$ cat src/rtl/ram_access_ctrl.sv
// ram_access_ctrl: core-side load/store controller for a synchronous RAM with an in-order response FIFO.
// Latency: RAM ports are driven 1 cycle after accept, and a load response reaches the FIFO head 3 cycles after accept.
// Backpressure: ReqReady drops while RESP_DEPTH responses are outstanding; RespReady low holds the FIFO head.
// Option: define WRITE_ACK_EN so that stores also return a write acknowledge through the FIFO.

// ram_access_ctrl_fifo: generic synchronous FIFO with a show-ahead head.
// Latency: a pushed entry is visible at the head on the cycle after the push.
// Backpressure: the caller must never push when full; out_rdy low holds the head.
module ram_access_ctrl_fifo #(
   parameter int WIDTH = 8,
   parameter int DEPTH = 4
) (
   input  logic             gclk,
   input  logic             greset,
   input  logic             in_vld,
   input  logic [WIDTH-1:0] in_dat,
   output logic             out_vld,
   input  logic             out_rdy,
   output logic [WIDTH-1:0] out_dat
);
   localparam int AW = $clog2(DEPTH);
   localparam int PW = AW + 1;

   logic [WIDTH-1:0] mem [DEPTH];
   logic [PW-1:0]    wr_ptr;
   logic [PW-1:0]    rd_ptr;

   // The extra pointer bit separates full from empty; the head reads as zero while empty.
   assign out_vld = (wr_ptr != rd_ptr);
   assign out_dat = out_vld ? mem[rd_ptr[AW-1:0]] : '0;

   // Storage write; the storage itself is not reset because the pointers define validity.
   always_ff @(posedge gclk) begin
      if (in_vld) begin
         mem[wr_ptr[AW-1:0]] <= in_dat;
      end
   end

   // Pointer update: reset empties the FIFO.
   always_ff @(posedge gclk) begin
      if (greset) begin
         wr_ptr <= '0;
         rd_ptr <= '0;
      end else begin
         if (in_vld) begin
            wr_ptr <= wr_ptr + PW'(1);
         end
         if (out_vld && out_rdy) begin
            rd_ptr <= rd_ptr + PW'(1);
         end
      end
   end
endmodule

module ram_access_ctrl #(
   parameter int WORD_WIDTH = 8,
   parameter int ADDR_WIDTH = 8,
   parameter int RESP_DEPTH = 4
) (
   input  logic                  gclk,
   input  logic                  greset,
   input  logic                  ReqValid,
   output logic                  ReqReady,
   input  logic                  ReqWrite,
   input  logic [ADDR_WIDTH-1:0] ReqAddr,
   input  logic [WORD_WIDTH-1:0] ReqData,
   output logic                  RespValid,
   input  logic                  RespReady,
   output logic                  RespIsWrite,
   output logic [WORD_WIDTH-1:0] RespData,
   output logic [ADDR_WIDTH-1:0] RamReadAddr,
   output logic [ADDR_WIDTH-1:0] RamWriteAddr,
   output logic [WORD_WIDTH-1:0] RamWriteData,
   output logic                  RamWriteEnable,
   input  logic [WORD_WIDTH-1:0] RamReadData
);
   localparam int CNT_W = $clog2(RESP_DEPTH) + 1;
   localparam logic [CNT_W-1:0] CREDIT_MAX = CNT_W'(RESP_DEPTH);
`ifdef WRITE_ACK_EN
   localparam int FW = WORD_WIDTH + 1;
`else
   localparam int FW = WORD_WIDTH;
`endif

   logic [CNT_W-1:0] outstanding;
   logic             req_acc;
   logic             resp_pop;
   logic             credit_inc;
   logic             issue_rd_vld;
   logic             ret_rd_vld;
   logic             push_vld;
   logic [FW-1:0]    push_dat;
   logic [FW-1:0]    head_dat;

   // Credits cover every response that can still land in the FIFO, so a push never meets a full FIFO.
   assign ReqReady = !greset && (outstanding < CREDIT_MAX);
   assign req_acc  = ReqValid && ReqReady;
   assign resp_pop = RespValid && RespReady;

`ifdef WRITE_ACK_EN
   logic                  ret_wr_vld;
   logic [WORD_WIDTH-1:0] ret_wr_dat;

   assign credit_inc  = req_acc;
   // The ack slot trails the write by one cycle so it lands where a load issued at the same point would return.
   assign push_vld    = ret_rd_vld || ret_wr_vld;
   assign push_dat    = ret_wr_vld ? {1'b1, ret_wr_dat} : {1'b0, RamReadData};
   assign RespIsWrite = head_dat[WORD_WIDTH];
   assign RespData    = head_dat[WORD_WIDTH-1:0];

   // Write-ack return stage, aligned with the load return slot.
   always_ff @(posedge gclk) begin
      if (greset) begin
         ret_wr_vld <= 1'b0;
         ret_wr_dat <= '0;
      end else begin
         ret_wr_vld <= RamWriteEnable;
         ret_wr_dat <= RamWriteData;
      end
   end
`else
   assign credit_inc  = req_acc && !ReqWrite;
   assign push_vld    = ret_rd_vld;
   assign push_dat    = RamReadData;
   assign RespIsWrite = 1'b0;
   assign RespData    = head_dat;
`endif

   // Issue stage drives the RAM from registers; the return bit follows the RAM's one-cycle read latency.
   always_ff @(posedge gclk) begin
      if (greset) begin
         RamWriteEnable <= 1'b0;
         RamWriteAddr   <= '0;
         RamWriteData   <= '0;
         RamReadAddr    <= '0;
         issue_rd_vld   <= 1'b0;
         ret_rd_vld     <= 1'b0;
      end else begin
         RamWriteEnable <= req_acc && ReqWrite;
         issue_rd_vld   <= req_acc && !ReqWrite;
         ret_rd_vld     <= issue_rd_vld;
         if (req_acc && ReqWrite) begin
            RamWriteAddr <= ReqAddr;
            RamWriteData <= ReqData;
         end
         if (req_acc && !ReqWrite) begin
            RamReadAddr <= ReqAddr;
         end
      end
   end

   // Outstanding-response counter; a simultaneous accept and pop cancel out.
   always_ff @(posedge gclk) begin
      if (greset) begin
         outstanding <= '0;
      end else if (credit_inc && !resp_pop) begin
         outstanding <= outstanding + CNT_W'(1);
      end else if (!credit_inc && resp_pop) begin
         outstanding <= outstanding - CNT_W'(1);
      end
   end

   ram_access_ctrl_fifo #(
      .WIDTH (FW),
      .DEPTH (RESP_DEPTH)
   ) u_resp_fifo (
      .gclk    (gclk),
      .greset  (greset),
      .in_vld  (push_vld),
      .in_dat  (push_dat),
      .out_vld (RespValid),
      .out_rdy (RespReady),
      .out_dat (head_dat)
   );
endmodule

$ cat config.mk
export PLATFORM = asap7
export DESIGN_NAME = ram_access_ctrl
export DESIGN_NICKNAME = d
export VERILOG_FILES = /design/src/rtl/ram_access_ctrl.sv
export SDC_FILE = /design/constraint.sdc
export NUM_CORES = 1
export LEC_CHECK = 0
export BUFFER_PORTS_ARGS = -buffer_cell BUFx2_ASAP7_75t_R
export CORE_MARGIN = 0.75
export CORE_UTILIZATION = 43
export CORNER = TC
export DETAILED_ROUTE_END_ITERATION = 16
export PLACE_DENSITY = 0.66
export SETUP_SLACK_MARGIN = 15.0
export SLEW_MARGIN = 20
export SYNTH_ARGS = -nofsm -noshare
export SYNTH_HDL_FRONTEND = slang
export SYNTH_HIERARCHICAL = 1
export SYNTH_MINIMUM_KEEP_SIZE = 0
export SYNTH_SLANG_ARGS = --single-unit
$ cat constraint.sdc
# times in ps, capacitances in fF
create_clock -name gclk -period 455 [get_ports gclk]
set_input_delay 91 -clock gclk [delete_from_list [all_inputs] [get_ports gclk]]
set_output_delay 91 -clock gclk [all_outputs]
set_load 2 [all_outputs]
$ cat asap7_excerpts/config.mk
# Excerpt of asap7/config.mk
# A value set with ?= is a default, which the design's own settings replace.
export DONT_USE_CELLS          = *x1p*_ASAP7* *xp*_ASAP7*
export DONT_USE_CELLS          += SDF* ICG*
export PLACE_DENSITY ?= 0.60
export MIN_ROUTING_LAYER       ?= M2
export MIN_CLK_ROUTING_LAYER   ?= M4
export MAX_ROUTING_LAYER       ?= M7
$ cat asap7_excerpts/tech.lef
# Excerpt of asap7/lef/asap7_tech_1x_201209.lef
LAYER M1
  TYPE ROUTING ;
  DIRECTION VERTICAL ;
  PITCH 0.036 ;
  WIDTH 0.018 ;
END M1
LAYER M2
  TYPE ROUTING ;
  DIRECTION HORIZONTAL ;
  WIDTH 0.018 ;
  PITCH 0.045 0.036 ;
END M2
LAYER M3
  TYPE ROUTING ;
  DIRECTION VERTICAL ;
  PITCH 0.036 ;
  WIDTH 0.018 ;
END M3
LAYER M4
  TYPE ROUTING ;
  DIRECTION HORIZONTAL ;
  PITCH 0.048 ;
  WIDTH 0.024 ;
END M4
LAYER M5
  TYPE ROUTING ;
  DIRECTION VERTICAL ;
  PITCH 0.048 ;
  WIDTH 0.024 ;
END M5
LAYER M6
  TYPE ROUTING ;
  DIRECTION HORIZONTAL ;
  PITCH 0.064 ;
  WIDTH 0.032 ;
END M6
LAYER M7
  TYPE ROUTING ;
  DIRECTION VERTICAL ;
  PITCH 0.064 ;
  WIDTH 0.032 ;
  TYPE ROUTING ;
  DIRECTION VERTICAL ;
END M7
# Excerpt of asap7/lef/asap7sc7p5t_28_R_1x_220121a.lef
SITE asap7sc7p5t
  CLASS CORE ;
  SIZE 0.054 BY 0.270 ;
END asap7sc7p5t
$ cat asap7_excerpts/setRC.tcl
# Excerpt of asap7/setRC.tcl
# Resistance in kohm and capacitance in fF, per um of wire. Final timing uses extracted values instead.
set_layer_rc -layer M2 -resistance 4.62311E-02 -capacitance 1.84542E-01
set_layer_rc -layer M3 -resistance 3.63251E-02 -capacitance 1.53955E-01
set_layer_rc -layer M4 -resistance 2.03083E-02 -capacitance 1.89434E-01
set_layer_rc -layer M5 -resistance 1.93005E-02 -capacitance 1.71593E-01
set_layer_rc -layer M6 -resistance 1.18619E-02 -capacitance 1.76146E-01
set_layer_rc -layer M7 -resistance 1.25311E-02 -capacitance 1.47030E-01
set_wire_rc -signal -resistance 3.23151E-02 -capacitance 1.73323E-01
set_wire_rc -clock -resistance 5.13971E-02 -capacitance 1.44549E-01
$ cat asap7_excerpts/cells.lib
/* Excerpt of the cell library that the flow read, with its values unchanged. Cells: for some kinds
   of gate, the type with the most total area after synthesis. Some cells of the worst setup path
   after synthesis are included. Some of that path's arcs have their delay table, with only the
   index points near the path's slews and loads. Of an arc's conditions, only those that set its
   delay on the path are kept. Further tables are examples, with their first few index points only.
   All files have the units and conditions of the first. Other cells, attributes and tables are
   omitted. */
/* asap7/lib/NLDM/asap7sc7p5t_INVBUF_RVT_TT_nldm_220122.lib.gz */
library (asap7sc7p5t_INVBUF_RVT_TT_nldm_211120) {
  delay_model : table_lookup;
  capacitive_load_unit (1,ff);
  leakage_power_unit : "1pW";
  time_unit : "1ps";
  voltage_unit : "1V";
  nom_temperature : 25;
  nom_voltage : 0.7;
  operating_conditions (PVT_0P7V_25C) {
    process : 1;
    temperature : 25;
    voltage : 0.7;
  }
  lu_table_template (delay_template_7x7_x1) {
    variable_1 : input_net_transition;
    variable_2 : total_output_net_capacitance;
  }
  cell (BUFx6f_ASAP7_75t_R) {
    area : 0.1458;
    pin (Y) {
      direction : output;
      function : "A";
      max_capacitance : 184.32;
      timing () {
        related_pin : "A";
        timing_sense : positive_unate;
        timing_type : combinational;
        cell_fall (delay_template_7x7_x1) {
          index_1 ("10, 20, 40");
          index_2 ("5.76, 11.52, 23.04");
          values ( \
            "19.9362, 23.7036, 30.4251", \
            "23.4789, 27.2467, 33.9522", \
            "29.6023, 33.501, 40.2615" \
          );
        }
      }
    }
    pin (A) {
      direction : input;
      capacitance : 1.20287;
    }
  }
  cell (INVx1_ASAP7_75t_R) {
    area : 0.04374;
    pin (Y) {
      direction : output;
      function : "!A";
      max_capacitance : 46.08;
      timing () {
        related_pin : "A";
        timing_sense : negative_unate;
        timing_type : combinational;
        cell_rise (delay_template_7x7_x1) {
          index_1 ("20, 40, 80");
          index_2 ("0.72, 1.44");
          values ( \
            "11.5932, 15.2686", \
            "15.6899, 20.6986", \
            "21.0838, 28.1233" \
          );
        }
      }
    }
    pin (A) {
      direction : input;
      capacitance : 0.619928;
    }
  }
}
/* asap7/lib/NLDM/asap7sc7p5t_OA_RVT_TT_nldm_211120.lib.gz */
library (asap7sc7p5t_OA_RVT_TT_nldm_211120) {
  power_lut_template (power_template_7x7_x1) {
    variable_1 : input_transition_time;
    variable_2 : total_output_net_capacitance;
  }
  cell (OA211x2_ASAP7_75t_R) {
    area : 0.11664;
    leakage_power () {
      value : 158.446;
    }
    pin (Y) {
      direction : output;
      function : "(A1 * B * C) + (A2 * B * C)";
      max_capacitance : 92.16;
      internal_power () {
        related_pin : "C";
        when : "(!A1 * A2 * B)";
        rise_power (power_template_7x7_x1) {
          index_1 ("5, 10, 20");
          index_2 ("1.44, 2.88");
          values ( \
            "0.182451, 0.188444", \
            "0.18054, 0.186668", \
            "0.179179, 0.184837" \
          );
        }
      }
    }
    pin (A1) {
      direction : input;
      capacitance : 0.488092;
    }
    pin (A2) {
      direction : input;
      capacitance : 0.516908;
    }
    pin (B) {
      direction : input;
      capacitance : 0.393812;
    }
    pin (C) {
      direction : input;
      capacitance : 0.404454;
    }
  }
}
/* asap7/lib/NLDM/asap7sc7p5t_SEQ_RVT_TT_nldm_220123.lib */
library (asap7sc7p5t_SEQ_RVT_TT_nldm_220123) {
  power_lut_template (passive_power_template_7x1) {
    variable_1 : input_transition_time;
  }
  cell (DFFHQNx1_ASAP7_75t_R) {
    area : 0.2916;
    leakage_power () {
      value : 229.737;
    }
    pin (QN) {
      direction : output;
      function : "IQN";
      max_capacitance : 46.08;
    }
    pin (CLK) {
      direction : input;
      capacitance : 0.474736;
      internal_power () {
        when : "(!D * !QN)";
        fall_power (passive_power_template_7x1) {
          index_1 ("5, 10");
          values ( \
            "0.573837, 0.570405" \
          );
        }
      }
    }
    pin (D) {
      direction : input;
      capacitance : 0.558822;
    }
    ff (IQN,IQNN) {
      clocked_on : "CLK";
      next_state : "!D";
    }
  }
}
/* asap7/lib/NLDM/asap7sc7p5t_SIMPLE_RVT_TT_nldm_211120.lib.gz */
library (asap7sc7p5t_SIMPLE_RVT_TT_nldm_211120) {
  lu_table_template (delay_template_7x7_x1) {
    variable_1 : input_net_transition;
    variable_2 : total_output_net_capacitance;
  }
  cell (AND5x1_ASAP7_75t_R) {
    area : 0.11664;
    pin (Y) {
      direction : output;
      function : "(A * B * C * D * E)";
      max_capacitance : 368.64;
      timing () {
        related_pin : "C";
        timing_sense : positive_unate;
        timing_type : combinational;
        cell_rise (delay_template_7x7_x1) {
          index_1 ("5, 10, 20, 40");
          index_2 ("5.76, 11.52");
          values ( \
            "59.0264, 82.5559", \
            "60.15, 83.6899", \
            "62.0912, 85.6268", \
            "65.6967, 89.2544" \
          );
        }
      }
    }
    pin (A) {
      direction : input;
      capacitance : 0.515454;
    }
    pin (B) {
      direction : input;
      capacitance : 0.467662;
    }
    pin (C) {
      direction : input;
      capacitance : 0.466734;
    }
    pin (D) {
      direction : input;
      capacitance : 0.468173;
    }
    pin (E) {
      direction : input;
      capacitance : 0.505024;
    }
  }
  cell (FAx1_ASAP7_75t_R) {
    area : 0.20412;
    pin (CON) {
      direction : output;
      function : "(!A * !B) + (!A * !CI) + (!B * !CI)";
      max_capacitance : 46.08;
    }
    pin (SN) {
      direction : output;
      function : "(A * B * !CI) + (A * !B * CI) + (!A * B * CI) + (!A * !B * !CI)";
      max_capacitance : 46.08;
      timing () {
        related_pin : "CON";
        timing_sense : negative_unate;
        timing_type : combinational_fall;
        when : "(A * B * !CI)";
        cell_fall (delay_template_7x7_x1) {
          index_1 ("20, 40, 80");
          index_2 ("0.72, 1.44, 2.88");
          values ( \
            "14.0135, 17.6039, 24.0146", \
            "18.2866, 23.1746, 31.0126", \
            "23.8213, 30.5483, 41.0534" \
          );
        }
      }
    }
    pin (A) {
      direction : input;
      capacitance : 1.82696;
    }
    pin (B) {
      direction : input;
      capacitance : 1.99671;
    }
    pin (CI) {
      direction : input;
      capacitance : 1.49446;
    }
  }
  cell (NOR2x1_ASAP7_75t_R) {
    area : 0.08748;
    leakage_power () {
      value : 82.0628;
    }
    pin (Y) {
      direction : output;
      function : "(!A * !B)";
      max_capacitance : 46.08;
    }
    pin (A) {
      direction : input;
      capacitance : 1.00136;
    }
    pin (B) {
      direction : input;
      capacitance : 1.01718;
    }
  }
  cell (OR3x1_ASAP7_75t_R) {
    area : 0.08748;
    pin (Y) {
      direction : output;
      function : "(A) + (B) + (C)";
      max_capacitance : 46.08;
      timing () {
        related_pin : "A";
        timing_sense : positive_unate;
        timing_type : combinational;
        cell_fall (delay_template_7x7_x1) {
          index_1 ("10, 20");
          index_2 ("0.72, 1.44, 2.88");
          values ( \
            "26.7856, 30.3813, 36.3023", \
            "29.6559, 33.2429, 39.1567" \
          );
        }
      }
    }
    pin (A) {
      direction : input;
      capacitance : 0.591509;
    }
    pin (B) {
      direction : input;
      capacitance : 0.553062;
    }
    pin (C) {
      direction : input;
      capacitance : 0.553348;
    }
  }
}
== Yosys cells after proc, flatten, opt, wreduce, memory -nomap -nowiden ==
Memory sizes are Yosys's and may differ from the RTL's. A register that Yosys moved wholly into a read port is not among the register bits.
Cells that the tools add are included.
Storage, ports and cells
  flip-flop bits (word level): 36
  memory bits (writable): 32
  input port bits: 29
  output and inout port bits: 36
  logic and storage cells: 35
  memories: 1
Memory list
  u_resp_fifo.mem: depth 4, bits a word 8, read ports 1, clocked after memory_dff 1, write ports 1, line 24  | logic [WIDTH-1:0] mem [DEPTH];
Operators by class
  $add $sub $neg: 4
  $lt $le $gt $ge: 1
  eq/ne operators: 1
  multiplexer cells: 7
  reduce and logical (&&, ||, !) cells: 12
Operator list (count)
  adder 3 x 1 -> 3 bit, second input constant: 3
  two-way mux 8 bit: 1
  logical AND 1 bit: 7
  two-way mux 3 bit: 2
  zero test 1 bit: 4
  two-way mux 2 bit: 2
  less-than comparator 3 bit, second input constant: 1
  inequality test 3 bit: 1
  subtractor 3 x 1 -> 3 bit, second input constant: 1
  two-way mux 1 bit: 2
  nonzero test 2 bit: 1

== Depth between registers and ports, before layout ==
  word-level depth: 8
  mapped depth: 11
  mapped depth without buffers: 9

== Cells and area by module ==
Netlist, hierarchy kept.
By module, submodules not included
  ram_access_ctrl_fifo: instances 1, cells each 207, area an instance 27.469 sq um, seq. area each 11.664 sq um
  ram_access_ctrl: instances 1, cells each 146, area an instance 18.458 sq um, seq. area each 8.748 sq um

== Worst setup path after synthesis ==
OpenSTA, ideal clock, no wires.
  path type: flip-flop to flip-flop
  start point: reg u_resp_fifo.wr_ptr[1]
  end point: reg outstanding[1]
  library setup time: 18.0 ps
  arrival time: 345.0 ps
  slack: 92.0 ps
  stages on the path, launching flop included: 11
  clock period less this slack: 363.0 ps
  cells stage by stage: DFFHQNx1 > XOR2x2 > OR3x1 > BUFx6f > NAND2x1 > AND2x4 > INVx1 > FAx1 > INVx1 > AND5x1 > OR4x1
On the way
  word-level cells in the longest chain between the ends: 5
RTL lines
  start: declaration: line 25  | logic [PW-1:0] wr_ptr;
  start signal: assignment: line 46  | wr_ptr <= wr_ptr + PW'(1);
  inequality test 3 bit *: line 29  | assign out_vld = (wr_ptr != rd_ptr);
  named net RespValid: line 67  | output logic RespValid,
  logical AND 1 bit *: line 98  | assign resp_pop = RespValid && RespReady;
  zero test 1 bit: line 156  | end else if (credit_inc && !resp_pop) begin
  logical AND 1 bit: line 156
  two-way mux 3 bit or nonzero test 2 bit (tied branches)
  end signal: assignment: line 157  | outstanding <= outstanding + CNT_W'(1);
  end signal: assignment: line 159  | outstanding <= outstanding - CNT_W'(1);
  end: declaration: line 85  | logic [CNT_W-1:0] outstanding;
Mark *: on every way through the listed nets, which the timed path passes. The rest lies on a longest branch.
A chain may end at the register's enable or synchronous reset.

== Final worst setup path ==
  start point: reg u_resp_fifo.wr_ptr[0]
  end point: out RespData[7]
On the way
  word-level cells in the longest chain between the ends: 2
RTL lines
  inequality test 3 bit: line 29
  two-way mux 8 bit: line 30  | assign out_dat = out_vld ? mem[rd_ptr[AW-1:0]] : '0;
  end: declaration: line 70  | output logic [WORD_WIDTH-1:0] RespData,
No other way between the ends.

== Use of the excerpt's cells after synthesis ==
Instances and area
  DFFHQNx1: count 70, area of all instances 20.412 sq um
  OA211x2: count 41, area of all instances 4.782 sq um
  NOR2x1: count 34, area of all instances 2.974 sq um
  INVx1: count 58, area of all instances 2.537 sq um
  BUFx6f: count 6, area of all instances 0.875 sq um
  AND5x1: count 3, area of all instances 0.350 sq um
  OR3x1: count 4, area of all instances 0.350 sq um
  FAx1: count 1, area of all instances 0.204 sq um
  types not in the excerpt (27): count 136, area of all instances 13.443 sq um
  all cells: count 353, area of all instances 45.927 sq um

== Worst setup path after synthesis, arc by arc ==
OpenSTA, ideal clock, no wires.
Start of the path
  path type: flip-flop to flip-flop
  launch clock arrival: 0.0 ps
Arcs
  DFFHQNx1: pins CLK to QN, transitions rise to fall, input slew 0.0 ps, load 5.14 fF, arc delay 67.0 ps
  XOR2x2: pins A to Y, transitions fall to fall, input slew 49.2 ps, load 2.42 fF, arc delay 42.1 ps
  OR3x1: pins A to Y, transitions fall to fall, input slew 15.9 ps, load 1.75 fF, arc delay 33.3 ps
  BUFx6f: pins A to Y, transitions fall to fall, input slew 18.8 ps, load 10.91 fF, arc delay 26.4 ps
  NAND2x1: pins A to Y, transitions fall to rise, input slew 17.1 ps, load 3.74 fF, arc delay 27.0 ps
  AND2x4: pins B to Y, transitions rise to rise, input slew 40.2 ps, load 1.06 fF, arc delay 26.0 ps
  INVx1: pins A to Y, transitions rise to fall, input slew 8.7 ps, load 1.49 fF, arc delay 9.9 ps
  FAx1: pins CI to CON, transitions fall to rise, input slew 12.3 ps, load 1.09 fF, arc delay 23.8 ps
  FAx1: pins CON to SN, transitions rise to fall, input slew 40.6 ps, load 0.62 fF, arc delay 17.7 ps
  INVx1: pins A to Y, transitions fall to rise, input slew 25.6 ps, load 1.06 fF, arc delay 14.7 ps
  AND5x1: pins C to Y, transitions rise to rise, input slew 16.5 ps, load 0.54 fF, arc delay 40.1 ps
  OR4x1: pins C to Y, transitions rise to rise, input slew 15.3 ps, load 0.56 fF, arc delay 17.2 ps
End of the path
  arrival time: 345.0 ps
  required time: 437.0 ps
  slack: 92.0 ps

==> flow_summary.toml <==
[outcome]
status = "finished clean"

[pwr]
internal_power_uw = 300.2
combPwrFrac_pct = 18.1
peakVddDrop_mv = 3.309
sw_frac_of_total_pct = 27.85
power.share.sequential_pct = 52.3
pwr-share-clk_pct = 29.6
power_density_mw_per_mm2 = 7940
p_sw_uw = 115.9
leakagePower_uw = 0.04956

[sta]
finalSetupViolCount = 0
tightestPinTransition_ps = 166.0
hold_violations = 0
skew_ps = 6.786
fin_tns_setup_ps = 0
whs_ps = 43.85
rsz0062_at_grt = "no"
min_period_ps = 406.1
finalCritPeriodShare_pct = 89.26
max_slew_margin_pct = 48.14
slew_violations = 0
max_freq_mhz = 2462
layout_setup_ws_ps = 48.86

[clocking]
cts_root_buf = "BUFx2"
cts_inserted_buffers = 9
cts_hold_buf = 0
clk_pin_slew_worst_paths_ps = 42
numClockSinks = 70
insertion_delay_ps = 65
clockBufferDepth = 2
cts_setup_buffers = 0
cts_resized = 0
htree_levels = 3
cts_tree = "built"

[setup_path]
crit_type = "reg -> out"
max_stage_delay_ps = 91
critPathTopFamily = "flip-flops"
cp-end-kind = "output port"
r2r_setup_slack_ps = 95
cp-start-kind = "register"
ff2ff_path_depth = 9
path_buf_inv = 2
cp.arrival_ps = 315
r2r_end = "outstanding[1]"
required_ps = 364
cp_max_fo = 16
critical-path-slowest-cell = "DFFHQNx1"
crit_chain = "XOR2x2 > OR3x1 > BUFx3 > OA21x2 > BUFx2"
r2r-start = "u_resp_fifo/wr_ptr[0]"

[finish]
syn_to_final_growth_pct = 14.13
diodes = 0
drive_above_1_share_pct = 43.27
fin_nets = 441
final_area_sq_um = 52.42

[routing]
drtIter0Drc = 62
routedLengthm2_microns = 354
first_pass_iters = 3
wire_per_inst_microns = 1.616
vias_per_cell = 6.285
drc = 0
via_count = 3092
drt_wl_total_microns = 795
ant_nets = 0
routed-wl-m4_microns = 73
wl_m3_microns = 343

[synth]
synth_top_area_share_pct = 44.44
netlist_instances = 353
yosysTopAreaCell = "DFFHQNx1"
synth_seq_cells = 70
syn-num-nets = 383
synth.distinct_cells = 35
yosysSeqAreaShare_pct = 44.44
synthTopCellsByCount = "DFFHQNx1 (70), INVx1 (58), OA211x2 (41), NOR2x1 (34), AO21x1 (29)"
synth.most_common_cell = "DFFHQNx1"
async_flop_share_pct = 0
syn_area_per_cell_sq_um = 0.1301
synth.cell_area_sq_um = 45.93
ys.flop_type = "DFFHQNx1"
synth_area_leaders = "DFFHQNx1 (44%), OA211x2 (10%), NOR2x1 (6.5%)"
ys_warn_count = 33

[floorplanning]
dieArea_sq_um = 140.0
initial_core_util_pct = 43.40
die_y_microns = 11.83
coreArea_sq_um = 105.8
die_x_microns = 11.83
num_rows = 38
ios = 65

[min_path]
holdPathEnd = "u_resp_fifo/mem[1][5]"
hold_path_class = "in -> reg"
holdCritStartpoint = "RamReadData[5]"
hold_depth = 2

[placed_design]
gp_congestion = 0.5159
pre_cts_ws_ps = 75.64
io_buffers = 63
dp_hpwl_microns = 543.3
placed_area_sq_um = 50.74

[grt]
grt_max_degree = 33
track_usage_pct = 7.211
grt_pass1_wl_microns = 1291
grt_overflow_total = 0
grt_pass1_vias = 2877

[flow_run]
maxCapViolCount = 0
-- registers in the layout (all words and copies together) (netlist names), named ones only --
signal / cells
issue_rd_vld: 1
RamWriteAddr: 8
u_resp_fifo/wr_ptr: 3
RamWriteEnable: 1
RamWriteData: 8
u_resp_fifo/mem: 32
RamReadAddr: 8
outstanding: 3
push_vld: 1
u_resp_fifo/rd_ptr: 3
-- worst register-to-register path: stages (launching register included) --
cell      delay (ps)
DFFHQNx1          91
XOR2x2            41
OR3x1             34
NAND2x1           30
AND2x4            28
INVx1             11
FAx1              44
INVx1             17
AND5x1            41
OR4x1             18
-- placed cells by master, fill, tap and decap left out, drive strengths merged, types with 5 or more instances in the layout --
| cell type | count |
|---|---|
| BUF | 78 |
| DFFHQN | 70 |
| INV | 66 |
| OA211 | 41 |
| NOR2 | 35 |
| AO21 | 32 |
| OR2 | 25 |
| NAND2 | 19 |
| OA21 | 10 |
| AND3 | 7 |
| OR4 | 5 |
-- cells by family (layout without fill, tap and decap cells) --
family	Yosys count	count (layout)	share of synthesized area [%]
and+or+nand+nor	107	107	21.46
AOI/OAI and AO/OA	89	89	21.08
buffers and inverters	81	144	11.08
DFF	70	70	44.44
xor gates and xnor gates	4	4	1.397
adders and majority gates	1	1	0.4444
other	1	1	0.09524
-- cell type report --
cell class,count,area [sq um]
tie cells,1,0.04374
well taps,76,2.216
fillers,579,53.41
repair buffers,67,4.943
multi-input cells,201,20.38
clock buffers,11,1.210
inverters,61,2.741
flip-flops and latches,70,20.41
clock inverters,5,0.4666
-- worst max path at each step --
stage	endpoint	startpoint	slack, ps	depth (start not counted)
6_report	RespData[7]	u_resp_fifo/wr_ptr[0]	49	5
4_1_cts	RespData[7]	u_resp_fifo/wr_ptr[0]	46	5
3_5_place_dp	outstanding[1]	greset	76	9
2_1_floorplan	outstanding[1]	u_resp_fifo/wr_ptr[1]	92	10
3_3_place_gp	outstanding[1]	greset	83	9
5_1_grt	RespData[0]	u_resp_fifo/wr_ptr[0]	34	5
-- power groups by stage --
stage          clock network (uW)  logic [uW]  registers, uW
2_1_floorplan                   0        60.6            225
3_3_place_gp                    0        74.6            226
3_5_place_dp                    0        75.1            226
4_1_cts                       126        75.6            218
5_1_grt                       132        79.6            219
6_report                      123        75.4            218
-- metrics by stage --
| step | std cells | util [%] | total power, uW |
|---|---|---|---|
| after floorplan | 353 | - | 285.5 |
| after global placement | 476 | 47.95 | 300.5 |
| after detailed placement | 476 | 47.95 | 301.2 |
| after CTS | 492 | 49.53 | 418.8 |
| after global routing | 492 | 49.53 | 429.8 |
| final | 492 | 49.53 | 416.2 |
-- layer usage --
layer | track usage [%] | part of all wire [%] | vias to the layer above
M1 | - | - | 1269
M4 | 1.891 | 9.2 | 28
M2 | 18.25 | 45 | 1639
M3 | 12.95 | 43 | 156
M5 | 2.503 | 2.9 | 0
M7 | 0 | 0 | -
M6 | 0 | 0 | 0
Power figures use the tool's default switching activity.
